### config.mk
export PLATFORM = ihp-sg13g2
export DESIGN_NAME = awg_seq_ctrl
export DESIGN_NICKNAME = d
export VERILOG_FILES = /design/src/rtl/awg_pkg.sv /design/src/rtl/awg_dwell_timer.sv /design/src/rtl/awg_seq_ctrl.sv
export SDC_FILE = /design/constraint.sdc
export NUM_CORES = 1
export LEC_CHECK = 0
export ABC_AREA = 1
export BUFFER_PORTS_ARGS = -buffer_cell sg13g2_buf_2
export CAP_MARGIN = 40
export CORE_ASPECT_RATIO = 0.5
export CORE_UTILIZATION = 55
export DETAILED_ROUTE_END_ITERATION = 8
export GPL_ROUTABILITY_DRIVEN = 0
export PLACE_DENSITY_LB_ADDON = 0.05
export SYNTH_ARGS = -nofsm -noshare
export SYNTH_HDL_FRONTEND = slang
export SYNTH_HIERARCHICAL = 1
export SYNTH_SLANG_ARGS = --single-unit
### constraint.sdc
create_clock -name clk -period 9.9 [get_ports clk]
set_clock_uncertainty 0.2 [all_clocks]
set_input_delay 1.485 -clock clk [delete_from_list [all_inputs] [get_ports clk]]
set_output_delay 1.485 -clock clk [all_outputs]
set_load 0.005 [all_outputs]
### src/rtl/awg_pkg.sv
// Shared wave codes, generator field widths and sequencer FSM encoding for the AWG segment sequencer.
package awg_pkg;

    localparam int WAVE_W  = 5;
    localparam int FREQ_W  = 12;
    localparam int AMP_W   = 3;
    localparam int PHASE_W = 8;

    localparam logic [WAVE_W-1:0] WAVE_SAW  = 5'd0;
    localparam logic [WAVE_W-1:0] WAVE_TRI  = 5'd1;
    localparam logic [WAVE_W-1:0] WAVE_SQR  = 5'd2;
    localparam logic [WAVE_W-1:0] WAVE_SIN  = 5'd3;
    localparam logic [WAVE_W-1:0] WAVE_MUTE = 5'd10;

    // Cycles of forced mute between segments when blanking is built in.
    localparam int BLANK_CYC = 16;

    typedef enum logic [2:0] {
        ST_IDLE  = 3'd0,
        ST_LOAD  = 3'd1,
        ST_RUN   = 3'd2,
        ST_BLANK = 3'd3,
        ST_DONE  = 3'd4
    } seq_state_e;

    typedef struct packed {
        logic [WAVE_W-1:0]  wave;
        logic [FREQ_W-1:0]  freq;
        logic [AMP_W-1:0]   amp;
        logic [PHASE_W-1:0] phase;
    } gen_cfg_t;

    localparam gen_cfg_t GEN_MUTE = {WAVE_MUTE, {FREQ_W{1'b0}}, {AMP_W{1'b0}}, {PHASE_W{1'b0}}};

endpackage

### src/rtl/awg_dwell_timer.sv
// Loadable down counter with zero flag; the caller loads the full dwell*prescale product minus one.
module awg_dwell_timer #(
    parameter int W = 16
) (
    input  logic         clk,
    input  logic         rst_n,
    input  logic         load,
    input  logic [W-1:0] load_val,
    output logic         zero
);

    logic [W-1:0] cnt_q;
    logic [W-1:0] cnt_d;

    always_comb begin
        cnt_d = cnt_q;
        if (load) begin
            cnt_d = load_val;
        end else if (cnt_q != '0) begin
            cnt_d = cnt_q - 1'b1;
        end
    end

    always_ff @(posedge clk or negedge rst_n) begin
        if (!rst_n) begin
            cnt_q <= '0;
        end else begin
            cnt_q <= cnt_d;
        end
    end

    assign zero = (cnt_q == '0);

endmodule

### src/rtl/awg_seq_ctrl.sv
// Segment sequencer that plays a programmed table of generator settings, once or looped, then mutes.
// Optional build macro AWG_SEQ_BLANK_EN inserts a 16-cycle forced-mute BLANK state between segments.
module awg_seq_ctrl
    import awg_pkg::*;
#(
    parameter int  DEPTH    = 8,
    parameter int  TICK_DIV = 50000,
    parameter int  DWELL_W  = 16,
    localparam int AW       = $clog2(DEPTH)
) (
    input  logic               clk,
    input  logic               rst_n,
    input  logic               cfg_we,
    input  logic [AW-1:0]      cfg_addr,
    input  logic [WAVE_W-1:0]  cfg_wave,
    input  logic [FREQ_W-1:0]  cfg_freq,
    input  logic [AMP_W-1:0]   cfg_amp,
    input  logic [PHASE_W-1:0] cfg_phase,
    input  logic [DWELL_W-1:0] cfg_dwell,
    input  logic [AW:0]        num_seg,
    input  logic               loop_en,
    input  logic               start,
    input  logic               stop,
    output logic               busy,
    output logic               done,
    output logic               cfg_err,
    output logic [AW-1:0]      seg_idx,
    output logic [WAVE_W-1:0]  state,
    output logic [FREQ_W-1:0]  state_freq,
    output logic [AMP_W-1:0]   state_amp,
    output logic [PHASE_W-1:0] state_phase,
    output logic [2:0]         dbg_state
);

    localparam int CNT_W = DWELL_W + $clog2(TICK_DIV) + 1;

    seq_state_e   state_q, state_d;
    gen_cfg_t     gen_q, gen_d;
    logic [AW-1:0] seg_idx_q, seg_idx_d;
    logic [AW-1:0] cur_idx_q, cur_idx_d;
    logic [AW:0]  num_q, num_d;
    logic         loop_q, loop_d;
    logic         done_q, done_d;
    logic         err_q, err_d;

    gen_cfg_t           tbl_cfg_mem   [DEPTH];
    logic [DWELL_W-1:0] tbl_dwell_mem [DEPTH];

    logic [DWELL_W-1:0] rd_dwell;
    logic [DWELL_W-1:0] eff_dwell;
    logic [CNT_W-1:0]   seg_ticks;
    logic [CNT_W-1:0]   tmr_val;
    logic               tmr_load;
    logic               tmr_zero;
    logic               last_seg;
    logic               advance;

    assign busy = (state_q == ST_LOAD) || (state_q == ST_RUN) || (state_q == ST_BLANK);

    // The table only accepts writes while no sequence is reading it.
    always_ff @(posedge clk) begin
        if (cfg_we && !busy) begin
            tbl_cfg_mem[cfg_addr]   <= {cfg_wave, cfg_freq, cfg_amp, cfg_phase};
            tbl_dwell_mem[cfg_addr] <= cfg_dwell;
        end
    end

    assign rd_dwell  = tbl_dwell_mem[seg_idx_q];
    assign eff_dwell = (rd_dwell == '0) ? DWELL_W'(1) : rd_dwell;
    assign seg_ticks = CNT_W'(eff_dwell) * CNT_W'(TICK_DIV) - CNT_W'(1);
    assign last_seg  = ({1'b0, seg_idx_q} >= (num_q - 1'b1));

    awg_dwell_timer #(
        .W (CNT_W)
    ) u_timer (
        .clk      (clk),
        .rst_n    (rst_n),
        .load     (tmr_load),
        .load_val (tmr_val),
        .zero     (tmr_zero)
    );

    // start/stop are levels: start is taken only in IDLE, stop aborts LOAD/RUN/BLANK and wins over start.
    always_comb begin
        state_d   = state_q;
        gen_d     = gen_q;
        seg_idx_d = seg_idx_q;
        cur_idx_d = cur_idx_q;
        num_d     = num_q;
        loop_d    = loop_q;
        done_d    = 1'b0;
        err_d     = cfg_we && busy;
        tmr_load  = 1'b0;
        tmr_val   = seg_ticks;
        advance   = 1'b0;

        case (state_q)
            ST_IDLE: begin
                if (start && !stop) begin
                    if (num_seg != '0) begin
                        num_d     = num_seg;
                        loop_d    = loop_en;
                        seg_idx_d = '0;
                        cur_idx_d = '0;
                        state_d   = ST_LOAD;
                    end else begin
                        done_d = 1'b1;
                    end
                end
            end
            ST_LOAD: begin
                if (stop) begin
                    state_d = ST_DONE;
                    done_d  = 1'b1;
                end else begin
                    gen_d     = tbl_cfg_mem[seg_idx_q];
                    cur_idx_d = seg_idx_q;
                    tmr_load  = 1'b1;
                    state_d   = ST_RUN;
                end
            end
            ST_RUN: begin
                if (stop) begin
                    state_d = ST_DONE;
                    done_d  = 1'b1;
                end else if (tmr_zero) begin
                    if (!last_seg) begin
                        seg_idx_d = seg_idx_q + 1'b1;
                        advance   = 1'b1;
                    end else if (loop_q) begin
                        seg_idx_d = '0;
                        advance   = 1'b1;
                    end else begin
                        state_d = ST_DONE;
                        done_d  = 1'b1;
                    end
                end
                if (advance) begin
`ifdef AWG_SEQ_BLANK_EN
                    tmr_load = 1'b1;
                    tmr_val  = CNT_W'(BLANK_CYC - 1);
                    state_d  = ST_BLANK;
`else
                    state_d  = ST_LOAD;
`endif
                end
            end
`ifdef AWG_SEQ_BLANK_EN
            ST_BLANK: begin
                if (stop) begin
                    state_d = ST_DONE;
                    done_d  = 1'b1;
                end else if (tmr_zero) begin
                    state_d = ST_LOAD;
                end
            end
`endif
            ST_DONE: begin
                gen_d   = GEN_MUTE;
                state_d = ST_IDLE;
            end
            default: begin
                gen_d   = GEN_MUTE;
                state_d = ST_IDLE;
            end
        endcase
    end

    always_ff @(posedge clk or negedge rst_n) begin
        if (!rst_n) begin
            state_q   <= ST_IDLE;
            gen_q     <= GEN_MUTE;
            seg_idx_q <= '0;
            cur_idx_q <= '0;
            num_q     <= '0;
            loop_q    <= 1'b0;
            done_q    <= 1'b0;
            err_q     <= 1'b0;
        end else begin
            state_q   <= state_d;
            gen_q     <= gen_d;
            seg_idx_q <= seg_idx_d;
            cur_idx_q <= cur_idx_d;
            num_q     <= num_d;
            loop_q    <= loop_d;
            done_q    <= done_d;
            err_q     <= err_d;
        end
    end

`ifdef AWG_SEQ_BLANK_EN
    assign state = (state_q == ST_BLANK) ? WAVE_MUTE : gen_q.wave;
`else
    assign state = gen_q.wave;
`endif
    assign state_freq  = gen_q.freq;
    assign state_amp   = gen_q.amp;
    assign state_phase = gen_q.phase;
    assign seg_idx     = cur_idx_q;
    assign done        = done_q;
    assign cfg_err     = err_q;
    assign dbg_state   = state_q;

endmodule

Word level (Yosys, flattened, before mapping)
Memory sizes are Yosys's and may differ from the RTL's. Cells that the tools add are included.

Bits in registers: 77. Output and inout bits: 37. Word-level logic and storage cells: 94. Memory bits (writable): 352. Bits of input ports: 57. Memories: 2.

Memory list: tbl_cfg_mem (words 8, width 28, read ports 1, clocked after memory_dff 0, wr ports 1, RTL line awg_seq_ctrl.sv:46) `gen_cfg_t tbl_cfg_mem [DEPTH];`; tbl_dwell_mem (words 8, width 16, read ports 1, clocked after memory_dff 0, wr ports 1, RTL line awg_seq_ctrl.sv:47) `logic [DWELL_W-1:0] tbl_dwell_mem [DEPTH];`.

Add/subtract/negate cells: 4. $mul: 1. Magnitude comparators: 1. Eq/ne operators: 12. Reductions and logical operators: 21. Multiplexer cells: 40. Bitwise operators: 1.

Operators by type and width (number): $mux 33 (2); $pmux 28 s2 (1); $mux 3 (15); $logic_not 33->1 (1); $reduce_bool 33->1 (1); $sub 32x1->33 const B (1); $sub 33x1->33 const B (1); $mul 16x12->28 const B (1); $mux 28 (1); $logic_not 16->1 (1); $mux 1 (16); $mux 16 (1); $ne 4x3->1 const B (3); $pmux 3 s2 (2); $ne 2x2->1 const B (5); $pmux 3 s3 (1); $eq 3x2->1 const B (2); $reduce_and 6->1 (1); $reduce_bool 2->1 (3); $reduce_and 5->1 (1); $ge 3x4->1 (1); $reduce_and 4->1 (1); $reduce_bool 4->1 (1); $sub 4x1->4 const B (1); other kinds (12) (16).

Depth between registers and ports, before layout
Gate-level depths: netlist (run 1).

Word-level depth: 8. Gate-level depth with buffers: 44. Depth with buffers taken out: 40.

By module
The synthesis (run 1) kept the hierarchy.

Modules (own cells, without submodules): awg_seq_ctrl (instances 1, seq. area each 19399.6 um^2, area each 40567.7 um^2, cells each 2764); awg_dwell_timer (instances 1, seq. area each 1616.6 um^2, area each 3541.7 um^2, cells each 257).

Least setup slack after synthesis (run 1)
OpenSTA, ideal clock, no wires.

Kind: register -> register. Start: reg seg_idx_q[0]. End: reg u_timer.cnt_q[18]. Cell stages (with the launch flop): 32. Data arrival time: 2.799 ns. Slack: 6.781 ns. Path buffers: 5. Period minus slack after synthesis: 3.119 ns. Library setup time: 0.120 ns. Cell sequence: dfrbpq_1 > buf_16 > nor2_2 > buf_8 > buf_16 > nand2_1 > nand3_1 > nor2b_1 > nor2_2 > buf_8 > nor2_1 > nand2_2 > nor2_2 > nand2_2 > nand3_1 > buf_4 > nand3_1 > xnor2_1 > xor2_1 > xor2_1 > nand2_1 > and2_1 > xnor2_1 > nor2_2 > nand2b_2 > nor2_2 > nand2b_1 > nor3_2 > nand2_2 > xor2_1 > o21ai_1 > nor2_1.

Longest elaborated chain between the ends: 6.

RTL lines: start: declaration (RTL line awg_seq_ctrl.sv:39) `logic [AW-1:0] seg_idx_q, seg_idx_d;`; start signal: assignment (RTL line awg_seq_ctrl.sv:182) `seg_idx_q <= seg_idx_d;`; $mem_v2 8x16 (*); $logic_not 16->1 (RTL line awg_seq_ctrl.sv:69) `assign eff_dwell = (rd_dwell == '0) ? DWELL_W'(1) : rd_dwell;`; $mux 16 (*) (RTL line awg_seq_ctrl.sv:69); $mul 16x12->28 (*) (RTL line awg_seq_ctrl.sv:70) `assign seg_ticks = CNT_W'(eff_dwell) * CNT_W'(TICK_DIV) - CNT_W'(1);`; $sub 32x1->33 (*) (RTL line awg_seq_ctrl.sv:70); named net seg_ticks[18] (RTL line awg_seq_ctrl.sv:51) `logic [CNT_W-1:0] seg_ticks;`; $mux 33 (*) (RTL line awg_dwell_timer.sv:17) `if (load) begin`; end signal: assignment (RTL line awg_dwell_timer.sv:28) `cnt_q <= cnt_d;`; end: declaration (RTL line awg_dwell_timer.sv:12) `logic [W-1:0] cnt_q;`.

Mark *: on every way through the listed nets, which the timed path passes. The rest lies on a longest branch. A chain may end at the register's enable or synchronous reset.

Worst setup path after layout (run 1)
Ends and elaborated chain as after synthesis.

==> flow_results.org, run 1 <==
** Timing
- The clock period could shrink to 4.555 ns.
- Max-slew violation total from the final report :: 0
- Worst max-slew margin expressed relative to the limit :: 83.88%
- Setup_tns :: 0 ns
- Max-fanout violation count :: 0
- At the pin with the least slew margin, the transition time is 0.4042 ns.
- In the finished design, the share of the clock period the worst path needs comes to 46.01%.
- Endpoints failing hold :: 0
- Total setup violations reported at the end of the flow :: 0
- Max Fclk :: 219.5 MHz
- Unrepaired setup endpoints after global routing :: false

** Synth
- Proportion of netlist area held by the largest area contributor :: 47.65%
- Synth Warn # :: 4
- The synthesized design spends more area on one cell type than any other, namely sg13g2_dfrbpq_1.
- Summing every instance area after synthesis gives 44,110 um^2.
- Sequential element share of the synthesized area :: 47.65%
- In this run, synthesis produced a sequential element count of 429.
- Mean instance size in the synthesized netlist :: 14.60 um^2
- Leading register cell type out of synthesis :: sg13g2_dfrbpq_1
- Synthesis handed over a netlist of 3,021 instances.
- In the post-synthesis netlist, the biggest area contributors are sg13g2_dfrbpq_1, sg13g2_nand2_1, sg13g2_o21ai_1.
- Synthesis instantiated 39 different standard cells from the library.

** Setup path
- Reg-to-reg endpoint :: u_timer/cnt_q[18]$_DFFE_PN0P_
- On the critical path, the stage with the largest delay is an instance of sg13g2_dfrbpq_1.
- Logic depth of the worst setup path including buffers :: 31
- Endpoint kind of the worst setup timing path :: flop
- STA puts the critical path data arrival time at 4.53 ns.
- Largest stage delay on the critical path :: 0.30 ns
- Data required, critical path :: 9.87 ns
- The number of cells on the worst reg-to-reg path is 31.
- Largest delay contributor family on the critical path :: simple AND/OR/NAND/NOR gates
- Among the stages of the critical path, the cell type that occurs most often is sg13g2_buf_1.
- Crit path launch type :: flop
- Maximum fanout along the worst path :: 8
- The critical path ends at u_timer/cnt_q[18]$_DFFE_PN0P_.
- The worst register-to-register path begins at seg_idx_q[0]$_DFFE_PN0P_.
- Type of the worst setup path :: flop to flop
- Buffering stage count on the worst path with inverters included :: 7
- In this run the register-to-register setup slack is 5.34 ns.
- Tracing the worst setup path back leads to its startpoint at seg_idx_q[0]$_DFFE_PN0P_.

** Place
- I/O Buffers :: 93
- Summed over all nets, the half-perimeter wirelength after detailed placement is 65,140 um.

** Die
- Boundary Pins :: 94
- Initial core utilization :: 56.13%
- Rows :: 52
- Area of the core :: 78,590 um^2
- From left edge to right edge, the die measures 435.5 um.
- Vertical die dimension :: 235.3 um
- # Taps :: 0
- The die covers 102,500 um^2.

** Drt
- The routed layout has 20.57k vias.
- Dividing the detail-routed wire length by the instance count gives 23.54 um.
- Number of vias per cell :: 5.738
- The pre-antenna-repair detailed-routing pass consisted of 5 iterations.
- In the routed design, unresolved DRC markers number 0.
- Wire length after detailed routing :: 84,410 um
- After the first detailed-routing iteration, the DRC count stood at 1,007.
- Once detail routing completed, the nets flagged for antenna violations numbered 0.

** Clock tree
- Number of buffers added for setup after CTS :: 0
- The clock passes through at most 3 buffers.
- Register clock-pin slew on the reported worst setup and hold paths :: 0.03 ns
- Clock latency reported for the late side of the worst-skew pair :: 0.29 ns
- CTS tree :: done
- Clock root cell :: sg13g2_buf_16
- After clock tree synthesis, the flow added hold-fix buffers numbering 0.
- CTS saw 429 sinks.
- Htree depth :: 3
- Number of buffers created by CTS :: 63
- CTS-repair resized insts :: 0

** Global routing
- Global route overflow :: 0
- Global routing used 10.66% of the available tracks.
- First-pass GRT wire length :: 134,000 um
- The via count of the first global-routing pass came to 20.82k.
- Entering global routing, the biggest net connects 9 pins.
- Number of antenna violations at the first check in global routing :: 0

** Layout
- 0 antenna diodes ended up in the layout.
- Fillcell total :: 4,151
- Leaving out fill and tap cells, the most frequent cell in the layout is sg13g2_nand2_1.
- Relative to the synthesized area, the layout overhead comes to 13.37%.
- Nets :: 3,641
- Of the cells placed in the final design, the portion with a size suffix greater than 1 is 8.257%.
- Highest-count cells in the layout ignoring fill and taps :: sg13g2_nand2_1, sg13g2_dfrbpq_1, sg13g2_o21ai_1
- Cells fill 63.63% of the core in the end.

** Worst hold path
- Worst Hold Class :: flop to flop

** Flow run
- Across the run, the number of max-cap violations was 0.

** Status
- The flow ran to the end, and the final reports show no timing, DRC or antenna violations.
[worst min path at each step]
stage,end,start,depth (start not counted),slack (ns)
final,tbl_cfg_mem[1][5]$_DFFE_PP_,tbl_cfg_mem[1][5]$_DFFE_PP_,2,0.08
after CTS,state_amp[1]$_DFFE_PN0P_,state_amp[1]$_DFFE_PN0P_,2,0.09
after detailed placement,tbl_cfg_mem[5][0]$_DFFE_PP_,tbl_cfg_mem[5][0]$_DFFE_PP_,2,0.08
after global placement,tbl_dwell_mem[4][10]$_DFFE_PP_,tbl_dwell_mem[4][10]$_DFFE_PP_,2,0.07
after floorplan,tbl_cfg_mem[0][0]$_DFFE_PP_,tbl_cfg_mem[0][0]$_DFFE_PP_,2,0.07
after global routing,tbl_cfg_mem[4][26]$_DFFE_PP_,tbl_cfg_mem[4][26]$_DFFE_PP_,2,0.09
[tightest hold or removal path, stage by stage (launching register included)]
cell             delay (ns)
sg13g2_dfrbpq_1        0.17
sg13g2_nand2_1         0.04
sg13g2_o21ai_1         0.04
[state kept, by name, indices dropped and copies added (netlist names)]
signal / cells
tbl_cfg_mem: 224
tbl_dwell_mem: 128
u_timer/cnt_q: 33
state_freq: 12
state_phase: 8
state: 5
num_q: 4
dbg_state: 3
seg_idx: 3
seg_idx_q: 3
state_amp: 3
cfg_err: 1
done: 1
loop_q: 1
[metal layers]
layer	wire length [um]	track usage [%]	vias up
Metal1	-	-	10900
Metal5	0	0	-
Metal3	37470	17.42	375
Metal2	44470	25.87	9295
Metal4	2464	0.2370	0
[logic make-up (layout without fill, tap and decap cells)]
| group | after synthesis | after routing | share of synthesized area, % |
|---|---|---|---|
| compound gates | 663 | 663 | 14.14 |
| xor+xnor | 128 | 128 | 4.212 |
| buf+inv | 427 | 636 | 8.243 |
| other cells | 2 | 357 | 0.03291 |
| simple gates | 1370 | 1370 | 25.64 |
| flops | 429 | 429 | 47.65 |
| mux | 2 | 2 | 0.08227 |
[metrics by stage]
stage | area, um^2 | instances | setup WS, ns | hold slack (ns)
global route | 50010 | 3585 | 4.933 | 0.09203
CTS | 50010 | 3585 | 5.398 | 0.08645
finish | 50010 | 3585 | 5.345 | 0.08354
floorplan | 46690 | 3376 | 6.781 | 0.06568
detailed placement | 47040 | 3519 | 5.402 | 0.07868
global placement | 47040 | 3519 | 5.488 | 0.07453
[cell usage after synthesis, types with 30 or more instances]
| cell | number |
|---|---|
| sg13g2_nor2b_1 | 47 |
| sg13g2_nand2_1 | 616 |
| sg13g2_nand2b_1 | 174 |
| sg13g2_nor2_1 | 164 |
| sg13g2_xor2_1 | 33 |
| sg13g2_nand2_2 | 56 |
| sg13g2_inv_1 | 225 |
| sg13g2_nor3_1 | 53 |
| sg13g2_nand3_1 | 175 |
| sg13g2_o21ai_1 | 402 |
| sg13g2_nor2_2 | 30 |
| sg13g2_buf_1 | 128 |
| sg13g2_a22oi_1 | 61 |
| sg13g2_dfrbpq_1 | 429 |
| sg13g2_xnor2_1 | 95 |
| sg13g2_a21oi_1 | 176 |
[final cells by class]
class                      count  area [um^2]  share of cell area, %
inverter                     247         1473                  2.946
timing repair buffer         323         2513                  5.025
tie                          357         2591                  5.181
clock buffer                  66         2972                  5.943
multi-input combinational   2163        19440                  38.88
sequential                   429        21020                  42.02
Power of run 1 is left out: the tool's default activity adds up to more than one toggle a clock period on the data nets, which glitch-free logic cannot reach.
==> inputs of run 2 (changes only) <==
- ABC_AREA: 1 -> 0
- clock period: 9.9 -> 4.6 ns (I/O delays scaled with it)
==> flow_results.org, run 2 <==
** Setup path
- Reg-to-reg endpoint :: u_timer/cnt_q[24]$_DFFE_PN0P_
- Critical Path Slowest Stage Cell :: sg13g2_xnor2_1
- The slack of the worst reg-to-reg path is 0.36 ns (-4.98 ns).
- Maximum fanout along the worst path :: 8 (unchanged)
- The logic depth of the worst register-to-register path came to 19 (-39%).
- The maximum single-stage delay on the critical path is 0.40 ns (+0.10 ns).
- Startpoint of the worst-slack reg-to-reg timing path :: seg_idx_q[0]$_DFFE_PN0P_
- Endpoint kind of the worst setup timing path :: flop
- Logic depth of the worst setup path including buffers :: 19 (-39%)
- The setup path with the least slack is of type flop to flop.
- Crit path capture :: u_timer/cnt_q[24]$_DFFE_PN0P_
- Largest delay contributor family on the critical path :: compound AO/OA/AOI/OAI gates
- Critical path arrival :: 4.21 ns (-0.32 ns)
- The data required time of the worst path was 4.57 ns (-5.30 ns).
- Tracing the worst setup path back leads to its startpoint at seg_idx_q[0]$_DFFE_PN0P_.
- Buffering stage count on the worst path with inverters included :: 2 (-5)
- Crit path launch type :: flop
- Cell-by-cell listing of the critical path :: buf_2 > mux4_1 > mux2_1 > buf_1 > nor2b_1 > xnor2_1 > nand3_1 > a21oi_1 > o21ai_1 > a22oi_1 > nand2_1 > a221oi_1 > a21oi_1 > o21ai_1 > o21ai_1 > a21oi_1 > xnor2_1 > a22oi_1 > nand2b_1

** Power
- Across the VDD grid, the largest voltage drop is 0.01027 V.
- Total power after layout :: 0.01712 W
- Static leakage :: 2234 nW
- Areal power density over the cells :: 337.7 nW/um^2

** Layout
- Flip-flop count of the largest register, all copies and words added :: 224 (unchanged)
- From synthesis to final layout, the design area changed by 11.93%.
- Fillcell total :: 3,940 (-5.1%)
- Number of diodes :: 0 (unchanged)
- The final design instance area without fill was 50,700 um^2 (+1.4%).
- The post-layout utilization of the core is 62.47% (-1.2 points).
- In the layout the commonest cells are sg13g2_dfrbpq_1, sg13g2_mux2_1, sg13g2_tiehi.
- The area of the multi-input gates is 21,670 um^2 (+11%).
- Nets :: 2,787 (-23%)
- The library cell used most frequently in the layout, excluding fill and tap cells, is sg13g2_dfrbpq_1.
- Share of final-layout standard cells stronger than drive strength 1 :: 7.140% (-1.1 points)
- Ranked by flip-flop count, first place goes to tbl_cfg_mem.
- The area occupied by registers was 21,020 um^2 (unchanged).
- Registers with the highest flip-flop counts :: tbl_cfg_mem: 224 flops, tbl_dwell_mem: 128 flops, u_timer/cnt_q: 33 flops

** Timing
- Tcrit/Tclk final :: 92.12% (+46 points)
- The transition time of the tightest slew-check pin was 1.141 ns (+0.7368 ns).
- Fin crit period :: 4.238 ns (-0.3179 ns)
- Max Fclk :: 236.0 MHz (+7.5%)
- The headroom to the max-slew limit came to 54.50% (-29 points).
- Setup_tns :: 0 ns (unchanged)
- The final worst slack came to 0.3625 ns (-4.982 ns).
- Max-slew violation total from the final report :: 0 (unchanged)
- Setup repair after global routing left no endpoint under its margin.
- Total setup violations reported at the end of the flow :: 0 (unchanged)
- The number of max-fanout violations in the final report is 0 (unchanged).
- Endpoints failing hold :: 0 (unchanged)

** Clock tree
- Number of sinks on the clock net :: 429 (unchanged)
- The source-to-sink clock delay at the later pin of the worst-skew pair was 0.29 ns (about the same).
- Register clock-pin slew on the reported worst setup and hold paths :: 0.03 ns (about the same)
- The number of gates resized after CTS is 0 (unchanged).
- The root buffer cell chosen for the clock tree is sg13g2_buf_16.
- The post-CTS setup-driven buffer insertion count came to 0 (unchanged).
- Htree depth :: 3 (unchanged)
- The number of buffers on the longest clock path is 3 (unchanged).
- The number of buffers inserted during clock tree synthesis is 63 (unchanged).
- The cts-stage hold buffer count was 0 (unchanged).
- TritonCTS built the clock tree.

** Drt
- The post-route DRC violation count was 0 (unchanged).
- The mean routed wirelength per cell came to 30.15 um (+28%).
- Number of vias per cell :: 6.363 (+11%)
- ANT nets after route :: 0 (unchanged)
- Total number of vias :: 17.38k (-16%)
- Wire length after detailed routing :: 82,340 um (-2.5%)
- First DRT Iteration DRCs :: 923 (-8.3%)
- Count of TritonRoute iterations in the first routing pass :: 5 (unchanged)

** Synth
- Mean instance size in the synthesized netlist :: 19.78 um^2 (+35%)
- Sequential element share of the synthesized area :: 46.40% (-1.2 points)
- The biggest area contributor in the post-synthesis netlist is sg13g2_dfrbpq_1.
- The most used flip-flop cell after synthesis is sg13g2_dfrbpq_1.
- Yosys attributes the largest share of cell area to sg13g2_dfrbpq_1, sg13g2_mux2_1, sg13g2_mux4_1.
- Number of distinct library cells after synthesis :: 42 (+7.7%)
- Synth Warn # :: 4 (unchanged)
- Cell area after synthesis :: 45,290 um^2 (+2.7%)
- In the synthesized netlist, the cells that appear most often are sg13g2_dfrbpq_1, sg13g2_mux2_1, sg13g2_buf_1, sg13g2_nand2_1, sg13g2_o21ai_1.
- Most common cell in the synthesized netlist :: sg13g2_dfrbpq_1
- Proportion of netlist area held by the largest area contributor :: 46.40% (-1.2 points)
- The count of mapped cells out of synthesis came to 2,290 (-24%).
- The total of flip-flops plus latches after synthesis was 429 (unchanged).

** Worst hold path
- Hold Path Stages :: 2 (unchanged)
- The worst hold path belongs to the class flop to flop.

** Global routing
- Overall routing resource usage :: 10.01% (-0.65 points)
- Via count of the first global-routing pass :: 18.20k (-13%)
- The first-pass GRT wire length is 127,200 um (-5.1%).
- The largest net degree at the start of global routing came to 9 (unchanged).
- The sum of overflow across all layers after global routing is 0 (unchanged).
- The number of antenna violations at the first check in global routing was 0 (unchanged).

** Status
- Result of the run :: completed

** Die
- Vertical die dimension :: 237.9 um (+1.1%)
- Die width :: 440.8 um (+1.2%)
- Area of the core :: 81,160 um^2 (+3.3%)
- Boundary Pins :: 94 (unchanged)
- Initial core utilization :: 55.81% (-0.32 points)
- The number of rows created at floorplan came to 53 (+1.9%).
- # Taps :: 0 (unchanged)
- The total die area came to 104,900 um^2 (+2.4%).

** Place
- Detailed-placement wirelength estimate :: 63,090 um (-3.1%)
- Setup slack after placement :: 0.4095 ns (-4.992 ns)
- Cell area after placement :: 47,730 um^2 (+1.5%)
- I/O Buffers :: 93 (unchanged)

** Flow run
- The count of max-cap constraint violations came to 0 (unchanged).
-- run 2: changes by cell type after synthesis, moves of 31 or more --
cell / delta
sg13g2_a21o_1: +34
sg13g2_mux4_1: +90
sg13g2_nand2_1: -471
sg13g2_and2_1: +38
sg13g2_buf_1: +58
sg13g2_a21oi_1: -70
sg13g2_inv_1: -181
sg13g2_o21ai_1: -278
sg13g2_nand3_1: -131
sg13g2_mux2_1: +396
sg13g2_a22oi_1: -31
sg13g2_nand2b_1: -133
sg13g2_nor2_1: -75
sg13g2_nand2_2: -55
-- run 2: worst min-delay path by stage --
stage / startpoint / to / slack [ns]
detailed placement: state[2]$_DFFE_PN0P_ / state[2]$_DFFE_PN0P_ / 0.08
global route: state_phase[3]$_DFFE_PN0P_ / state_phase[3]$_DFFE_PN0P_ / 0.09
global placement: state_phase[3]$_DFFE_PN0P_ / state_phase[3]$_DFFE_PN0P_ / 0.07
CTS: state_phase[3]$_DFFE_PN0P_ / state_phase[3]$_DFFE_PN0P_ / 0.08
floorplan: state[1]$_DFFE_PN1P_ / state[1]$_DFFE_PN1P_ / 0.06
finish: state_phase[4]$_DFFE_PN0P_ / state_phase[4]$_DFFE_PN0P_ / 0.08
-- run 2: logic make-up (layout without fill, tap and decap cells) --
group,Yosys count,count (layout),synth area share (%)
simple gates,571,571,11.45
buf+inv,299,385,5.720
mux,488,488,23.51
other cells,2,357,0.03205
flops,429,429,46.40
compound gates,332,332,7.464
xor+xnor,169,169,5.416
-- run 2: stage by stage --
step	std cells	hold slack [ns]
final	2731	0.08138
after global routing	2731	0.09494
after CTS	2731	0.08435
after detailed placement	2665	0.07696
after global placement	2665	0.07281
after floorplan	2645	0.06235
-- run 2: final cells by class --
cell class                      instances  share of cell area [%]
Multi-Input combinational cell       1560                   42.75
Sequential cell                       429                   41.45
Clock buffer                           66                   5.862
Inverter                               48                  0.5583
Timing Repair Buffer                  271                   4.269
Tie cell                              357                   5.110
-- run 2: report_power, final --
group	internal, W	switching (W)
clock	0.00207	0.00111
sequential	0.00650	0.000437
combinational	0.00318	0.00382
-- run 2: worst min-delay path, cell delays in order, from the launching register on --
cell,delay (ns)
sg13g2_dfrbpq_1,0.17
sg13g2_nand2_1,0.03
sg13g2_o21ai_1,0.04
-- run 2: layer usage --
metal | wire length, um | global-route usage [%]
Metal2 | 43350 | 24.35
Metal3 | 36350 | 16.27
Metal4 | 2602 | 0.2114
Metal5 | 30 | 0
Power figures use the tool's default switching activity.
==> inputs of run 3 (changes only) <==
- CELL_PAD_IN_SITES_DETAIL_PLACEMENT: default -> 1
- CELL_PAD_IN_SITES_GLOBAL_PLACEMENT: default -> 1
- CORE_UTILIZATION: 55 -> 52
==> flow_results.org, run 3 (synthesis results as in run 2) <==
** Clock tree
- The number of gates resized after CTS came to 0 (unchanged).
- In this run the clock root is driven by a sg13g2_buf_16.
- Htree depth :: 3 (unchanged)
- Register clock-pin slew on the reported worst setup and hold paths :: 0.03 ns (about the same)
- The number of buffers inserted during clock tree synthesis came to 63 (unchanged).
- CTS hold repair buffers :: 0 (unchanged)
- The post-CTS setup-driven buffer insertion count is 0 (unchanged).
- CTS tree :: done
- The number of buffers on the longest clock path was 3 (unchanged).
- Clock latency reported for the late side of the worst-skew pair :: 0.29 ns (about the same)
- Number of sinks on the clock net :: 429 (unchanged)

** Drt
- Count of TritonRoute iterations in the first routing pass :: 5 (unchanged)
- WL/cell :: 33.35 um (+11%)
- Number of vias per cell :: 6.438 (+1.2%)
- The iteration-0 DRC count of the detailed router came to 929 (+0.65%).
- Wire length after detailed routing :: 91,180 um (+11%)
- The post-route DRC violation count was 0 (unchanged).
- The number of routed nets with antenna violations came to 0 (unchanged).
- The via total after detailed routing came to 17.60k (+1.3%).

** Global routing
- The sum of overflow across all layers after global routing is 0 (unchanged).
- Number of antenna violations at the first check in global routing :: 0 (unchanged)
- The via count of the first global-routing pass came to 19.17k (+5.3%).
- Overall routing resource usage :: 10.64% (+0.63 points)
- First-pass GRT wire length :: 140,200 um (+10%)
- Pin count of the biggest net entering global routing :: 9 (unchanged)

** Die
- Rows :: 54 (+1.9%)
- The die outline height came to 243.7 um (+2.4%).
- Boundary Pins :: 94 (unchanged)
- The placeable core region is 85,140 um^2 (+4.9%).
- The number of tap cells inserted is 0 (unchanged).
- The horizontal die dimension is 452.4 um (+2.6%).
- Die area :: 110,200 um^2 (+5.1%)
- Initial core utilization :: 53.20% (-2.6 points)

** Timing
- The final number of hold-violating endpoints came to 0 (unchanged).
- The transition time of the tightest slew-check pin came to 1.280 ns (+0.1389 ns).
- The headroom to the max-slew limit came to 48.95% (-5.5 points).
- Tcrit/Tclk final :: 90.18% (-1.9 points)
- The count of endpoints failing setup in the final report is 0 (unchanged).
- Setup repair after global routing left no endpoint under its margin.
- Max Fclk :: 241.1 MHz (+2.2%)
- Fin crit period :: 4.148 ns (-0.08942 ns)
- The final-layout setup total negative slack is 0 ns (unchanged).
- The final-layout worst hold slack is 0.08310 ns (+0.001722 ns).
- The number of max-fanout violations in the final report was 0 (unchanged).
- Max-slew violation total from the final report :: 0 (unchanged)

** Setup path
- The critical path in this run is classified as flop to flop.
- Reg-to-reg endpoint :: u_timer/cnt_q[30]$_DFFE_PN0P_
- The maximum single-stage delay on the critical path was 0.25 ns (-0.15 ns).
- Maximum fanout along the worst path :: 8 (unchanged)
- The worst register-to-register path begins at seg_idx_q[0]$_DFFE_PN0P_.
- STA classifies the critical path endpoint as a flop.
- Critical Path Slowest Stage Cell :: sg13g2_nor4_1
- Crit path launch type :: flop
- Cell-by-cell listing of the critical path :: buf_4 > buf_2 > mux4_1 > mux2_1 > buf_1 > nand2b_1 > xnor2_1 > o21ai_1 > and2_1 > xnor2_1 > xnor2_1 > xnor2_1 > xnor2_1 > nor4_1 > a221oi_1 > o21ai_1 > nand4_1 > a22oi_1 > mux2_1
- Worst reg-to-reg setup slack :: 0.45 ns (+0.09 ns)
- Counting stages on the worst path, the most repeated cell is sg13g2_xnor2_1.
- Critical path arrival :: 4.12 ns (-0.09 ns)
- Data required, critical path :: 4.57 ns (about the same)
- The logic depth of the worst register-to-register path is 19 (unchanged).

** Layout
- Highest-count cells in the layout ignoring fill and taps :: sg13g2_dfrbpq_1, sg13g2_mux2_1, sg13g2_tiehi
- Number of diodes :: 0 (unchanged)
- Flip-flop count of the largest register, all copies and words added :: 224 (unchanged)
- The largest registers in the layout are tbl_cfg_mem: 224 flops, tbl_dwell_mem: 128 flops, u_timer/cnt_q: 33 flops.
- Post-route standard cell area excluding fillers :: 50,740 um^2 (about the same)
- Share of final-layout standard cells stronger than drive strength 1 :: 7.352% (+0.21 points)
- The count of nets after finishing came to 2,790 (+0.11%).
- The post-layout utilization of the core came to 59.60% (-2.9 points).
- Post-synthesis to final-layout area growth :: 12.03% (about the same)
- Most flop-heavy register :: tbl_cfg_mem
- Most common cell after layout, fill and taps aside :: sg13g2_dfrbpq_1

** Place
- I/O Buffers :: 93 (unchanged)
- The post-DP HPWL was 69,470 um (+10%).
- The area after detailed placement was 47,770 um^2 (about the same).

** Power
- Clock share of power :: 18.3% (-0.3 points)
- Areal power density over the cells :: 342.8 nW/um^2 (+1.5%)
- Sw Ratio :: 32.40% (+1.0 points)
- Flop pwr share :: 40.0% (-0.5 points)
- Net switching power :: 0.005636 W (+4.9%)
- Share of total power in combinational logic :: 41.7% (+0.8 points)
- The internal power component came to 0.01176 W (about the same).
- Static leakage :: 2235 nW (about the same)
- The largest voltage drop on the vdd net was 0.01321 V (+29%).

** Worst hold path
- Hold Path End :: state_freq[8]$_DFFE_PN0P_
- Worst Hold Class :: flop to flop
- Hold Path Stages :: 2 (unchanged)
- Launch point of the worst hold path :: state_freq[8]$_DFFE_PN0P_

** Flow run
- The count of max-cap constraint violations was 0 (unchanged).

** Status
- Result of the run :: completed
[run 3: worst max-delay path: cells and delay by family, from the launching register on]
kind | cells | cell delay, ns
and+or+nand+nor | 4 | 0.82
buffers and inverters | 3 | 0.57
DFF | 1 | 0.24
AOI/OAI and AO/OA | 4 | 0.67
xor gates and xnor gates | 5 | 0.99
muxes | 3 | 0.56
[run 3: area by class of cell]
type	instances	area, um^2
fill	5075	34400
timing repair buffer	274	2208
sequential	429	21020
inverter	48	283.0
clock buffer	66	2972
multi-input combinational	1560	21670
tie	357	2591
[run 3: worst max path at each step]
stage	slack, ns	cells past startpoint	end	startpoint
after floorplan	1.33	23	u_timer/cnt_q[18]$_DFFE_PN0P_	seg_idx_q[0]$_DFFE_PN0P_
after global placement	0.57	21	u_timer/cnt_q[21]$_DFFE_PN0P_	seg_idx_q[0]$_DFFE_PN0P_
after detailed placement	0.49	20	u_timer/cnt_q[21]$_DFFE_PN0P_	seg_idx_q[0]$_DFFE_PN0P_
after CTS	0.50	19	u_timer/cnt_q[30]$_DFFE_PN0P_	seg_idx_q[0]$_DFFE_PN0P_
after global routing	0.06	19	u_timer/cnt_q[25]$_DFFE_PN0P_	seg_idx_q[0]$_DFFE_PN0P_
final	0.45	19	u_timer/cnt_q[30]$_DFFE_PN0P_	seg_idx_q[0]$_DFFE_PN0P_
[run 3: power groups by stage]
stage          Combinational (W)  Clock, W  Sequential, W
3_5_place_dp             0.00721         0        0.00700
3_3_place_gp             0.00709         0        0.00697
4_1_cts                  0.00726   0.00322        0.00696
6_report                 0.00725   0.00319        0.00696
5_1_grt                  0.00802   0.00336        0.00704
2_1_floorplan            0.00591         0        0.00681
[run 3: layer usage]
| layer | global-route usage (%) | vias to the layer above | routed length (um) |
|---|---|---|---|
| Metal1 | - | 9027 | - |
| Metal2 | 26.67 | 8345 | 50350 |
| Metal3 | 16.84 | 229 | 39440 |
| Metal4 | 0.03837 | 0 | 1398 |
| Metal5 | 0 | - | 0 |
[run 3: stage by stage]
step           power [W]  setup slack, ns  instances
3_3_place_gp     0.01406           0.5741       2668
4_1_cts          0.01743           0.4965       2734
2_1_floorplan    0.01272            1.330       2645
3_5_place_dp     0.01421           0.4877       2668
5_1_grt          0.01842          0.06347       2734
6_report         0.01739           0.4519       2734
